**config.mk**
```make
export PLATFORM = ihp-sg13g2
export DESIGN_NAME = mux8x1_rr_arbiter
export DESIGN_NICKNAME = d
export VERILOG_FILES = /design/src/rtl/mux8x1_pkg.sv /design/src/rtl/rr_pick8.sv /design/src/rtl/mux8x1_rr_arbiter.sv
export SDC_FILE = /design/constraint.sdc
export NUM_CORES = 1
export LEC_CHECK = 0
export BUFFER_PORTS_ARGS = -buffer_cell sg13g2_buf_2
export CORE_UTILIZATION = 67
export CTS_BUF_LIST = sg13g2_buf_4 sg13g2_buf_8
export CTS_CLUSTER_DIAMETER = 200
export CTS_CLUSTER_SIZE = 4
export DETAILED_ROUTE_END_ITERATION = 7
export MAX_ROUTING_LAYER = Metal4
export PLACE_DENSITY = 0.9
export SLEW_MARGIN = 20
export SYNTH_ARGS = -nofsm -noshare
export SYNTH_HDL_FRONTEND = slang
export SYNTH_SLANG_ARGS = --single-unit
```
**constraint.sdc**
```tcl
create_clock -name clk -period 6 [get_ports clk]
set_input_delay 1.8 -clock clk [delete_from_list [all_inputs] [get_ports clk]]
set_output_delay 1.8 -clock clk [all_outputs]
set_load 0.05 [all_outputs]
```
**src/rtl/mux8x1_pkg.sv**
```systemverilog
// Shared types and helpers for the 8-requester round-robin mux arbiter.
package mux8x1_pkg;

  localparam int N_REQ = 8;
  localparam int SEL_W = 3;

  typedef enum logic {IDLE, GRANT} state_t;

  function automatic logic [N_REQ-1:0] onehot8(input logic [SEL_W-1:0] idx);
    return N_REQ'(1) << idx;
  endfunction

endpackage

```
**src/rtl/rr_pick8.sv**
```systemverilog
// Combinational round-robin picker: first set bit of (req & ~mask) at or after ptr.
module rr_pick8
  import mux8x1_pkg::*;
(
  input  logic [N_REQ-1:0] req,
  input  logic [N_REQ-1:0] mask,
  input  logic [SEL_W-1:0] ptr,
  output logic             found,
  output logic [SEL_W-1:0] idx
);

  logic [N_REQ-1:0] eff;
  logic [N_REQ-1:0] rot;
  logic [SEL_W-1:0] off;

  always_comb begin
    eff = req & ~mask;
    // Rotate so ptr lands at bit 0, encode lowest set bit, then rotate the index back.
    rot = N_REQ'({eff, eff} >> ptr);
    off = '0;
    for (int i = N_REQ - 1; i >= 0; i--) begin
      if (rot[i]) off = SEL_W'(i);
    end
    found = |eff;
    idx   = off + ptr;
  end

endmodule

```
**src/rtl/mux8x1_rr_arbiter.sv**
```systemverilog
// Round-robin arbiter with a fair hold limit driving one shared 8:1 single-bit mux.
module mux8x1_rr_arbiter
  import mux8x1_pkg::*;
#(
  parameter int unsigned MAX_HOLD = 16
) (
  input  logic             clk,
  input  logic             rst_n,
  input  logic [N_REQ-1:0] req,
  input  logic [N_REQ-1:0] in,
  output logic [N_REQ-1:0] gnt,
  output logic             gnt_valid,
  output logic [SEL_W-1:0] sel,
  output logic             result
);

  localparam logic [7:0] HOLD_SAT  = 8'(MAX_HOLD);
  localparam logic [7:0] HOLD_LAST = (MAX_HOLD == 0) ? 8'd0 : 8'(MAX_HOLD - 1);

  state_t           state_q, state_d;
  logic [N_REQ-1:0] gnt_q, gnt_d;
  logic [SEL_W-1:0] sel_q, sel_d;
  logic [SEL_W-1:0] ptr_q, ptr_d;
  logic [7:0]       hold_cnt_q, hold_cnt_d;

  logic [N_REQ-1:0] owner_oh, pick_mask;
  logic             pick_found, others, preempt, mux_bit;
  logic [SEL_W-1:0] pick_idx;

  assign owner_oh  = onehot8(sel_q);
  // The owner never competes against itself on a release or preempt edge.
  assign pick_mask = (state_q == GRANT) ? owner_oh : '0;
  assign others    = |(req & ~owner_oh);
  // Compare with >= so a saturated lone owner still yields once someone else asks.
  assign preempt   = (MAX_HOLD != 0) && (hold_cnt_q >= HOLD_LAST) && others;

  rr_pick8 u_pick (
    .req   (req),
    .mask  (pick_mask),
    .ptr   (ptr_q),
    .found (pick_found),
    .idx   (pick_idx)
  );

  always_comb begin
    state_d    = state_q;
    gnt_d      = gnt_q;
    sel_d      = sel_q;
    ptr_d      = ptr_q;
    hold_cnt_d = hold_cnt_q;
    if (state_q == IDLE || !req[sel_q] || preempt) begin
      if (pick_found) begin
        state_d    = GRANT;
        gnt_d      = onehot8(pick_idx);
        sel_d      = pick_idx;
        ptr_d      = pick_idx + SEL_W'(1);
        hold_cnt_d = '0;
      end else begin
        state_d    = IDLE;
        gnt_d      = '0;
        hold_cnt_d = '0;
      end
    end else if (hold_cnt_q != HOLD_SAT) begin
      hold_cnt_d = hold_cnt_q + 8'd1;
    end
  end

  always_ff @(posedge clk) begin
    if (!rst_n) begin
      state_q    <= IDLE;
      gnt_q      <= '0;
      sel_q      <= '0;
      ptr_q      <= '0;
      hold_cnt_q <= '0;
    end else begin
      state_q    <= state_d;
      gnt_q      <= gnt_d;
      sel_q      <= sel_d;
      ptr_q      <= ptr_d;
      hold_cnt_q <= hold_cnt_d;
    end
  end

  always_comb begin
    case (sel_q)
      3'd0:    mux_bit = in[0];
      3'd1:    mux_bit = in[1];
      3'd2:    mux_bit = in[2];
      3'd3:    mux_bit = in[3];
      3'd4:    mux_bit = in[4];
      3'd5:    mux_bit = in[5];
      3'd6:    mux_bit = in[6];
      default: mux_bit = in[7];
    endcase
  end

  assign gnt       = gnt_q;
  assign gnt_valid = |gnt_q;
  assign sel       = sel_q;
  assign result    = gnt_valid & mux_bit;

endmodule

```
**ihp-sg13g2_excerpts/config.mk**
```make
# Some lines of ihp-sg13g2/config.mk
# A value set with ?= is a default, which the design's own settings replace.
export DONT_USE_CELLS += \
sg13g2_lgcp_1 \
sg13g2_sighold \
sg13g2_slgcp_1 \
sg13g2_dfrbp_2
export IO_PLACER_V ?= Metal2
export IO_PLACER_H ?= Metal3
export CORE_MARGIN ?= 17.5
export PLACE_DENSITY ?= 0.65
export MIN_ROUTING_LAYER    ?= Metal2
export MAX_ROUTING_LAYER    ?= Metal5
```
**ihp-sg13g2_excerpts/tech.lef**
```lef
# Some lines of ihp-sg13g2/lef/sg13g2_tech.lef
LAYER Metal2
  TYPE ROUTING ;
  DIRECTION VERTICAL ;
  PITCH 0.48 ;
  WIDTH 0.20 ;
END Metal2
LAYER Metal3
  TYPE ROUTING ;
  DIRECTION HORIZONTAL ;
  PITCH 0.42 ;
  WIDTH 0.20 ;
END Metal3
LAYER Metal4
  TYPE ROUTING ;
  DIRECTION VERTICAL ;
  PITCH 0.48 ;
  WIDTH 0.20 ;
END Metal4
LAYER Metal5
  TYPE ROUTING ;
  DIRECTION HORIZONTAL ;
  PITCH 0.42 ;
  WIDTH 0.20 ;
END Metal5
# Some lines of ihp-sg13g2/lef/sg13g2_stdcell.lef
SITE CoreSite
  CLASS CORE ;
  SIZE 0.48 BY 3.78 ;
END CoreSite
```
**ihp-sg13g2_excerpts/setRC.tcl**
```tcl
# Some lines of ihp-sg13g2/setRC.tcl
# kohm/um and pF/um, for estimates until the routed wires are extracted.
set_layer_rc -layer Metal2 -resistance 2.53519E-03 -capacitance 1.69121E-04
set_layer_rc -layer Metal3 -resistance 1.54329E-03 -capacitance 1.82832E-04
set_layer_rc -layer Metal4 -resistance 6.31424E-04 -capacitance 1.66454E-04
set_layer_rc -layer Metal5 -resistance 6.84051E-04 -capacitance 8.57431E-05
set_wire_rc -signal -resistance 2.07259E-03 -capacitance 1.73072E-04
set_wire_rc -clock -resistance 2.48603E-03 -capacitance 1.44812E-04
```
**ihp-sg13g2_excerpts/cells.lib**
```liberty
/* Parts of the Liberty data used for synthesis and timing (excerpt, values as in the source). It
   holds, for a selection of cell families, the type with the most instances after synthesis (run
   1). It also covers part of the worst setup path after layout (run 1). Some of that path's arcs
   have their delay table, in full. Where several tables fit an arc's edges, the slowest sets its
   delay; tables that set no delay on this path are left out. The other tables are samples, cut to
   their first index points. Other cells, attributes and tables are omitted. */
/* ihp-sg13g2/lib/sg13g2_stdcell_typ_1p20V_25C.lib */
library (sg13g2_stdcell_typ_1p20V_25C) {
  delay_model : table_lookup;
  capacitive_load_unit (1,pf);
  leakage_power_unit : "1pW";
  time_unit : "1ns";
  voltage_unit : "1V";
  nom_temperature : 25;
  nom_voltage : 1.2;
  operating_conditions (sg13g2_stdcell_typ_1p20V_25C) {
    process : 1;
    temperature : 25;
    voltage : 1.2;
  }
  power_lut_template (POWER_7x7ds1) {
    variable_1 : input_transition_time;
    variable_2 : total_output_net_capacitance;
  }
  lu_table_template (TIMING_DELAY_7x7ds1) {
    variable_1 : input_net_transition;
    variable_2 : total_output_net_capacitance;
  }
  power_lut_template (passive_POWER_7x1ds1) {
    variable_1 : input_transition_time;
  }
  cell (sg13g2_a22oi_1) {
    area : 10.8486;
    pin (Y) {
      direction : "output";
      function : "!((A1*A2)+(B1*B2))";
      max_capacitance : 0.3;
      timing () {
        related_pin : "B1";
        timing_sense : negative_unate;
        timing_type : combinational;
        when : "(A1 * !A2)";
        cell_rise (TIMING_DELAY_7x7ds1) {
          index_1 ("0.0186, 0.0966, 0.174, 0.3294, 0.6408, 1.263, 2.5074");
          index_2 ("0.001, 0.0234, 0.039, 0.0648, 0.108, 0.18, 0.3");
          values ( \
            "0.0570122, 0.189285, 0.279486, 0.428416, 0.677611, 1.09264, 1.78424", \
            "0.0875936, 0.225227, 0.315707, 0.46484, 0.714441, 1.12967, 1.82213", \
            "0.108453, 0.259634, 0.350844, 0.499918, 0.749359, 1.16515, 1.85599", \
            "0.1374, 0.321113, 0.41991, 0.572738, 0.822456, 1.23777, 1.92887", \
            "0.176961, 0.416226, 0.535882, 0.70812, 0.969771, 1.38781, 2.07851", \
            "0.227735, 0.547114, 0.701041, 0.916426, 1.22169, 1.67299, 2.37297", \
            "0.292571, 0.718108, 0.926576, 1.20906, 1.60081, 2.14383, 2.92616" \
          );
        }
      }
    }
    pin (A1) {
      direction : "input";
      capacitance : 0.00310361;
    }
    pin (A2) {
      direction : "input";
      capacitance : 0.00309569;
    }
    pin (B1) {
      direction : "input";
      capacitance : 0.00303787;
    }
    pin (B2) {
      direction : "input";
      capacitance : 0.00301539;
    }
  }
  cell (sg13g2_buf_2) {
    area : 9.072;
    pin (X) {
      direction : "output";
      function : "A";
      max_capacitance : 0.6;
      timing () {
        related_pin : "A";
        timing_sense : positive_unate;
        timing_type : combinational;
        cell_rise (TIMING_DELAY_7x7ds1) {
          index_1 ("0.0186, 0.0966, 0.174, 0.3294, 0.6408, 1.263, 2.5074");
          index_2 ("0.001, 0.0468, 0.078, 0.1296, 0.216, 0.36, 0.6");
          values ( \
            "0.0560683, 0.126202, 0.169967, 0.241918, 0.362315, 0.562233, 0.895548", \
            "0.0935084, 0.164723, 0.20844, 0.280341, 0.400506, 0.601202, 0.934418", \
            "0.117733, 0.190429, 0.234213, 0.306203, 0.42641, 0.626761, 0.960431", \
            "0.152792, 0.229717, 0.272788, 0.344359, 0.46425, 0.664215, 0.997503", \
            "0.200937, 0.287749, 0.330368, 0.401223, 0.520785, 0.719891, 1.05289", \
            "0.26609, 0.368462, 0.411913, 0.48229, 0.601108, 0.800279, 1.13212", \
            "0.354724, 0.48041, 0.528316, 0.600564, 0.719995, 0.917843, 1.24889" \
          );
        }
      }
    }
    pin (A) {
      direction : "input";
      capacitance : 0.00261926;
    }
  }
  cell (sg13g2_dfrbpq_1) {
    area : 48.9888;
    cell_leakage_power : 510.516;
    pin (Q) {
      direction : "output";
      function : "IQ";
      max_capacitance : 0.3;
    }
    pin (CLK) {
      direction : "input";
      capacitance : 0.00276968;
      internal_power () {
        rise_power (passive_POWER_7x1ds1) {
          index_1 ("0.0186, 0.0966, 0.174");
          values ( \
            "0.0110468, 0.0106605, 0.0106869" \
          );
        }
      }
    }
    pin (D) {
      direction : "input";
      capacitance : 0.00141962;
    }
    pin (RESET_B) {
      direction : "input";
      capacitance : 0.00508666;
    }
    ff (IQ,IQN) {
      clear : "RESET_B'";
      clocked_on : "CLK";
      next_state : "D";
    }
  }
  cell (sg13g2_nand2_1) {
    area : 7.2576;
    cell_leakage_power : 81.2456;
    pin (Y) {
      direction : "output";
      function : "!(A*B)";
      max_capacitance : 0.3;
    }
    pin (A) {
      direction : "input";
      capacitance : 0.00288593;
    }
    pin (B) {
      direction : "input";
      capacitance : 0.00297812;
    }
  }
  cell (sg13g2_o21ai_1) {
    area : 9.072;
    cell_leakage_power : 126.64;
    pin (Y) {
      direction : "output";
      function : "!((A1+A2)*B1)";
      max_capacitance : 0.3;
      internal_power () {
        related_pin : "B1";
        rise_power (POWER_7x7ds1) {
          index_1 ("0.0186, 0.0966, 0.174");
          index_2 ("0.001, 0.0234, 0.039");
          values ( \
            "0.00172614, 0.00224959, 0.00224182", \
            "0.00156982, 0.00200902, 0.00204874", \
            "0.00172095, 0.00186158, 0.00200056" \
          );
        }
      }
    }
    pin (A1) {
      direction : "input";
      capacitance : 0.00337155;
    }
    pin (A2) {
      direction : "input";
      capacitance : 0.0033406;
    }
    pin (B1) {
      direction : "input";
      capacitance : 0.00320963;
    }
  }
}
```
* Word level (Yosys, flattened, before mapping)
Index checks and enable logic that the tools add are counted.
Cells by class: reduce and logical (&&, ||, !) cells 10, $add $sub $neg 3, bitwise logic cells 7, order comparisons 2, divide/modulo/power cells 0, mux-type cells 14, equality and inequality tests 7, shift-type cells 3, $mul 0
Operator list (count):
- $mux W3 | 8
- $reduce_or A8 Y1 | 3
- $and A8 B8 Y8 | 2
- $mux W8 | 2
- $not A8 Y8 | 2
- $shl A1 B3 Y8 const A | 2
- $shr A16 B3 Y8 | 1
- $eq A3 B3 Y1 const B | 3
- $add A8 B1 Y8 const B | 1
- $ge A8 B4 Y1 const B | 1
- $ne A8 B5 Y1 const B | 1
- $pmux W1 S7 | 1
- $eq A3 B2 Y1 const B | 2
- $lt A3 B4 Y1 const B | 1
- $add A3 B1 Y3 const B | 1
- $add A3 B3 Y3 | 1
- $bmux W1 S3 | 1
- $eq A3 B1 Y1 const B | 1
- $logic_not A3 Y1 | 1
- $logic_or A1 B1 Y1 | 2
- $mux W1 | 2
- $not A1 Y1 | 2
- $reduce_and A2 Y1 | 1
- $reduce_or A2 Y1 | 1
- other kinds (3) | 3
Storage, ports and cells: logic and storage cells 51, bits in latches 0, output and inout bits 13, RAM bits 0, memories 0, memory bits (read-only) 0, register bits 23

* Depth between registers and ports, before layout
Gate-level depths: netlist (run 1).
depth in word-level cells 16, gate-level depth with buffers 12

* Hierarchy
From an unflattened synthesis (run 1), not the netlist that was laid out.
Second synthesis, totals: cells, all modules 231, area total of the unflattened synthesis 3655.9 um^2
By module, submodules not included:
- mux8x1_rr_arbiter | sequential area each 1126.7 um^2, area each 2703.4 um^2, cells an instance 174, times used 1
- rr_pick8 | sequential area each 0.0 um^2, area each 952.6 um^2, cells an instance 57, times used 1

* Worst setup path after synthesis (run 1)
Ideal clock, no wire load.
path kind input to output, start input port in[6], end output port result, setup slack 1857 ps, data required time 4200 ps, data arrival time 2343 ps, stages 3, cells stage by stage mux4_1 > nand2_1 > a22oi_1
Between the ends: word-level cells in the longest chain between the ends 2
Ends and longest elaborated chain:
- start: declaration | RTL line mux8x1_rr_arbiter.sv:10 | input logic [N_REQ-1:0] in,
- $pmux W1 S7 | RTL line mux8x1_rr_arbiter.sv:85 | case (sel_q)
- $and A1 B1 Y1 | RTL line mux8x1_rr_arbiter.sv:100 | assign result = gnt_valid & mux_bit;
- end: declaration | RTL line mux8x1_rr_arbiter.sv:14 | output logic result
No other way between the ends.

* Worst setup path in the final report (run 1)
Same ends and word-level chain as after synthesis.

* The excerpt's cells in the synthesized netlist (run 1)
Cells by type:
- o21ai_1 | count 40, area of all instances 362.9 um^2
- nand2_1 | count 37, area of all instances 268.5 um^2
- dfrbpq_1 | count 23, area of all instances 1126.7 um^2
- a22oi_1 | count 8, area of all instances 86.8 um^2
- buf_2 | count 5, area of all instances 45.4 um^2
- other types (31) | count 213, area of all instances 2638.1 um^2
- all cells | count 326, area of all instances 4528.4 um^2

* Worst setup path after layout (run 1), arc by arc
Loads are pin plus wire capacitance. Wire resistance can move a delay away from a plain table lookup.
Start of the path: path kind input to output, input arrival 1.8000 ns
Arcs:
- buf_2 | pins A to X, edge in and out rise to rise, wire delay to the input 0.0001 ns, input transition 0.0001 ns, load 0.0099 pF, arc delay 0.0608 ns
- mux4_1 | pins A2 to X, edge in and out rise to rise, wire delay to the input 0.0002 ns, input transition 0.0304 ns, load 0.0072 pF, arc delay 0.1701 ns
- nand2_1 | pins B to Y, edge in and out rise to fall, wire delay to the input 0.0001 ns, input transition 0.0516 ns, load 0.0035 pF, arc delay 0.0564 ns
- a22oi_1 | pins B1 to Y, edge in and out fall to rise, wire delay to the input 0.0000 ns, input transition 0.0459 ns, load 0.0047 pF, arc delay 0.0900 ns
- buf_2 | pins A to X, edge in and out rise to rise, wire delay to the input 0.0000 ns, input transition 0.0813 ns, load 0.0551 pF, arc delay 0.1682 ns
End of the path: data arrival time 2.3469 ns, data required time 4.2000 ns, setup slack 1.8531 ns

==> results of run 1 <==
-- power by group --
part	switching, mW	internal, mW
Sequential	0.0221	0.253
Combinational	0.325	0.224
Clock	0.0343	0.0313
-- per-layer routing --
layer	vias up	GRT usage (%)
Metal1	1278	-
Metal2	1177	25.65
Metal3	124	13.34
Metal4	0	0.7994
Metal5	-	-
-- state kept, by name, summed over array words and instances (netlist names) --
signal / flops
state_q: 1
sel: 3
ptr_q: 3
hold_cnt_q: 8
gnt: 8
-- tightest hold or removal path, stage by stage (launching register included) --
cell and delay [ps]:
dfrbpq_1 200, nand2_1 40, o21ai_1 40
-- final timing paths --
kind	endpoint	cells past startpoint	startpoint
worst max-delay path	result	5	in[6]
worst min-delay path	gnt[7]	2	gnt[7]
worst max register to register	gnt[5]	12	sel[0]
worst min register to register	gnt[7]	2	gnt[7]
-- cells by family after synthesis --
logic type	share of synthesized area, %
other cells	0.1603
compound gates	17.34
xor+xnor	4.167
mux	12.86
buf+inv	9.015
simple gates	31.57
flops	24.88
-- final cells by class --
type | count | area (um2) | share of cell area [%]
Multi-Input combinational cell | 267 | 2987 | 61.62
Sequential cell | 23 | 1127 | 23.25
Timing Repair Buffer | 50 | 417.3 | 8.611
Tie cell | 23 | 166.9 | 3.444
Clock buffer | 5 | 72.58 | 1.498
Inverter | 13 | 70.76 | 1.460
Clock inverter | 1 | 5.443 | 0.1123
-- through the flow --
step | setup slack [ps] | cells | utilization, % | hold slack (ps) | instance area, um2
after floorplan | 1857 | 348 | - | 283.3 | 4688
final | 1853 | 382 | 74.82 | 306.1 | 4846
after global routing | 1822 | 382 | 74.82 | 330.1 | 4846
after global placement | 1894 | 376 | 73.61 | 286.3 | 4768
after detailed placement | 1856 | 376 | 73.61 | 293.7 | 4768
after CTS | 1848 | 382 | 74.82 | 305.1 | 4846
-- placed cells by master, fill, tap and decap left out, types with 2 or more instances in the layout --
cell      synthesis  routed
a21o_1            7       7
a21oi_1          16      16
a221oi_1          6       6
a22oi_1           8       8
and2_1           17      17
and4_1            2       2
buf_1             6      20
buf_2             5      30
buf_4             6       5
dfrbpq_1         23      23
inv_1            13      14
mux2_1            9       9
mux4_1           11      11
nand2_1          37      37
nand2b_1         15      15
nand3_1          15      15
nand3b_1          3       3
nand4_1           9       9
nor2_1           18      18
nor2_2            2       2
nor2b_1          10      10
nor2b_2           3       3
nor3_1            4       4
nor4_1            8       8
nor4_2            2       2
o21ai_1          40      40
or2_1             5       5
or3_1             4       4
tiehi             1      23
xnor2_1           6       6
xor2_1            7       7
==> metrics, run 1 <==
Reg2Reg Setup Slack=3380 ps; synth cell count leaders=o21ai_1, nand2_1, dfrbpq_1; Crit path required time=4200 ps; CP max stage delay=170 ps; Setup crit end kind=primary output; WL Metal3=~3800 um; TritonCTS clock tree=built; top layer in use=Metal4; Die ar.=13740 um2; routed vias=2579; crit path DAT=between 2000 and 2500 ps; Tap Count=0; die width=117.2 um; Mean Syn Cell Area=13.89 um2; Critical path buffers and inverters=2; max-fanout violation count=0; fmax=roughly 240 MHz; Synth area leader=dfrbpq_1; buffer count from post-CTS setup fixing=0; ys flop type=dfrbpq_1; Fin. Hold Viols=0; setup TNS=0 ps; post-synthesis sequential area ratio=24.88%; Final Setup Violations=0; synth top area cells=dfrbpq_1, mux4_1, o21ai_1, nand2_1, mux2_1; status=finished, final reports clean; Placeable Area=around 6500 um2; H-Tree Depth=2; die height=117.2 um; PwrDens=183.4 nW/um2; grt ovf=0; number of max-cap violations=0; DRC=0; Total GRT Usage=a little over an eighth; synth unique cells=36; vias in the first global route=2540; Metal2 WL=4829 um; actual slew at the worst max-slew pin=278.4 ps; Starting Density=69.92%; Netlist Area Pre-Place=4529 um2; fin crit period=4147 ps; cts repair resizes=0; max_slew headroom=88.90%; unrepaired setup endpoints after global routing=false; ANT nets after route=0; clock skew=approximately 6.7 ps; detailed placer's ending HPWL=between 7000 and 8000 um; Peak VDD IR=1.507 mV; diodes inserted=0; first-pass iteration count of the detailed router=4; IO Count=31; Clock transition at path regs=50 ps; most frequent CP cell=buf_2; Vias/cell=around 6.8; worst-skew pair later-pin latency=between 150 and 200 ps; # rows=21; global-route wire length before repair=15310 um; worst-path fanout max=1; CP cell instances=buf_2 > mux4_1 > nand2_1 > a22oi_1 > buf_2; cell family contributing the most delay on the critical path=buffers and inverters; Placer Congestion=0.7021; hold_buf cts=0; initial antenna violation count=0; Root Buffer=buf_4; Num Clock Sinks=23; largest net degree at the start of global routing=9; WL/cell=24.23 um; Critical Path Start Type=input port; cells after synthesis=326; share of cells above drive strength 1=11.78%; Total Wirelength=just over 9000 um; DR iter-0 viols=288; total CTS buffers=5; CTS Buffer Depth=2; Tcrit/Tclk final=between 60% and 70%; Fillers=322; Syn. warnings=1; Power, Total=888.9 uW; worst hold-check path type=register to register; Worst path slowest cell=mux4_1; leakage power total=124.6 nW; synthesis-to-finish area growth=7.011%; FF+latch count, synth=23; Metal4 WL=608 um; post-synth top area share=24.88%; number of nets in the layout=401; crit path kind=input port to primary output; fin. max-slew vios=0; top-count cell post-synth=o21ai_1; Port Buf Inserts=30
Power figures use the tool's default switching activity.
==> inputs of run 2 (changes only) <==
--- a/config.mk
+++ b/config.mk
@@ -6,13 +6,13 @@
 export NUM_CORES = 1
 export LEC_CHECK = 0
 export BUFFER_PORTS_ARGS = -buffer_cell sg13g2_buf_2
-export CORE_UTILIZATION = 67
+export CORE_UTILIZATION = 56
 export CTS_BUF_LIST = sg13g2_buf_4 sg13g2_buf_8
 export CTS_CLUSTER_DIAMETER = 200
 export CTS_CLUSTER_SIZE = 4
 export DETAILED_ROUTE_END_ITERATION = 7
 export MAX_ROUTING_LAYER = Metal4
-export PLACE_DENSITY = 0.9
+export PLACE_DENSITY = 0.8
 export SLEW_MARGIN = 20
 export SYNTH_ARGS = -nofsm -noshare
 export SYNTH_HDL_FRONTEND = slang
==> constraint.sdc (replaced) <==
create_clock -name clk -period 3.58 [get_ports clk]
set_input_delay 1.074 -clock clk [delete_from_list [all_inputs] [get_ports clk]]
set_output_delay 1.074 -clock clk [all_outputs]
set_load 0.05 [all_outputs]
==> run 2 against run 1 <==
  * Wire length down 1.2%
  * Non-clock buffer count up 1
  * Combinational power up 65%
  * Clock skew up 0.60 ps
  * Sequential share of layout area about the same
  * Largest power group unchanged
  * Highest routed layer unchanged
==> metrics, run 2 (synthesis results as in run 1) <==
Internal=851.4 uW (+68%); Clock transition at path regs=40 ps (about the same); Port Buf Inserts=30 (unchanged); combinational share of power=61.2% (-0.5 points); Crit path required time=3640 ps (-560 ps); fmax=362.5 MHz; worst-skew pair later-pin latency=190 ps (about the same); clock power share=7.4% (about the same); Fin. Hold Viols=0 (unchanged); most frequent cells in the layout=o21ai_1, nand2_1, buf_2; H-Tree Depth=2 (unchanged); status=finished, final reports clean; Num Clock Sinks=23 (unchanged); worst reg2reg startpoint=sel[2]; cts repair resizes=0 (unchanged); busiest grt layer=Metal2; global-route wire length before repair=14930 um (-2.5%); share of cells above drive strength 1=11.75% (-0.031 points); synthesis-to-finish area growth=7.171%; Setup crit end kind=register; WL/cell=23.88 um (-1.4%); crit path kind=input port to register; Vias/cell=6.504 (-3.7%); Peak VDD IR=3.549 mV (+140%); Final Setup Violations=0 (unchanged); Worst Reg2Reg Path Length in Cells=13 (+1); hold_buf cts=0 (unchanged); routed vias=2491 (-3.4%); initial antenna violation count=0 (unchanged); unrepaired setup endpoints after global routing=false; switching power=623.1 uW (+63%); Total Wirelength=9146 um (-1.2%); fin. max-slew vios=0 (unchanged); actual slew at the worst max-slew pin=292.4 ps (+14.00 ps); DRC=0 (unchanged); IO Count=31 (unchanged); Metal3 usage=11.82% (-1.5 points); diodes inserted=0 (unchanged); Tcrit/Tclk final=between 70% and 80%; worst hold-check path type=register to register; detailed placer's ending HPWL=7410 um (-0.23%); Placer Congestion=0.5530 (-21%); Total GRT Usage=11.53% (-1.7 points); vias in the first global route=2440 (-3.9%); setup TNS=0 ps (unchanged); Critical Path Start Type=input port; Die ar.=15610 um2 (+14%); number of nets in the layout=402 (+0.25%); die width=124.9 um (+6.6%); Switching Fraction=42.25% (-0.63 points); Tap Count=0 (unchanged); grt ovf=0 (unchanged); # rows=23 (+9.5%); max_slew headroom=88.34% (-0.56 points); Metal4 usage=0.3055% (-0.49 points); DR iter-0 viols=199 (-31%); fin crit period=2759 ps; WHS Endpoint=gnt[4]; Metal2 Use GR=22.36% (-3.3 points); Worst R2R End=gnt[7]; PwrDens=303.8 nW/um2 (+66%); WHS Path Cells=2 (unchanged); hold path start=gnt[4]; max-fanout violation count=0 (unchanged); total CTS buffers=5 (unchanged); Flop pwr share=31.4% (+0.5 points); ANT nets after route=0 (unchanged); buffer count from post-CTS setup fixing=0 (unchanged); die height=124.9 um (+6.6%); Starting Density=58.35% (-12 points); leakage power total=201.5 nW (+62%); first-pass iteration count of the detailed router=4 (unchanged); CTS Buffer Depth=2 (unchanged); commonest non-fill, non-tap cell in the layout=o21ai_1; worst-path fanout max=8 (+7); clock skew=7.300 ps (+0.6026 ps); Layout Utilization=62.53% (-12 points); Root Buffer=buf_4; crit path DAT=2810 ps (+460 ps); number of max-cap violations=0 (unchanged); Placeable Area=7762 um2 (+20%); Reg2Reg Setup Slack=940 ps (-2440 ps); TritonCTS clock tree=built; largest net degree at the start of global routing=9 (unchanged)
-- run 2: routing by layer --
layer   part of all wire [%]  routed length [um]  vias up
Metal2                    55                5011     1126
Metal4                   4.9                 446        0
Metal3                    40                3688       85
Metal1                     -                   -     1280
Metal5                     0                   0        -
-- run 2: worst max-delay path, stage by stage --
cell     delay [ps]
buf_2            60
buf_1           140
nor2b_1         100
o21ai_1          90
nand2_2         100
mux4_1          250
nor4_1          280
nor4_2          140
nor3_1          130
o21ai_1         120
xnor2_1         200
o21ai_1         130
-- run 2: worst max-delay path by stage --
stage / start / to / slack, ps / depth (start not counted)
3_5_place_dp: req[0] / gnt[7] / 660 / 12
6_report: req[0] / gnt[7] / 820 / 12
4_1_cts: req[0] / gnt[7] / 850 / 12
5_1_grt: req[0] / gnt[7] / 640 / 12
3_3_place_gp: req[0] / gnt[7] / 690 / 12
2_1_floorplan: in[6] / result / 890 / 3
-- run 2: power groups by stage --
stage / registers, mW / logic, mW / clock network (mW)
6_report: 0.463 / 0.903 / 0.109
5_1_grt: 0.467 / 0.981 / 0.123
4_1_cts: 0.462 / 0.896 / 0.112
3_5_place_dp: 0.467 / 0.888 / 0
3_3_place_gp: 0.466 / 0.878 / 0
2_1_floorplan: 0.508 / 0.722 / 0
-- run 2: per-stage QoR --
| step | cell area [um2] | instances | worst slack (ps) | hold WS (ps) | power [mW] |
|---|---|---|---|---|---|
| after floorplan | 4688 | 348 | 889.1 | 283.3 | 1.230 |
| after CTS | 4854 | 383 | 850.2 | 302.3 | 1.470 |
| after detailed placement | 4776 | 377 | 658.7 | 289.9 | 1.355 |
| after global routing | 4854 | 383 | 639.5 | 313.1 | 1.572 |
| after global placement | 4776 | 377 | 692.5 | 289.3 | 1.343 |
| final | 4854 | 383 | 821.1 | 298.8 | 1.475 |
-- run 2: final cells by class --
class                      instances  area (um2)
timing repair buffer              51       424.6
fill                             437        2908
tie                               23       166.9
clock buffer                       5       72.58
clock inverter                     1       5.443
sequential                        23        1127
multi-input combinational        267        2987
inverter                          13       70.76
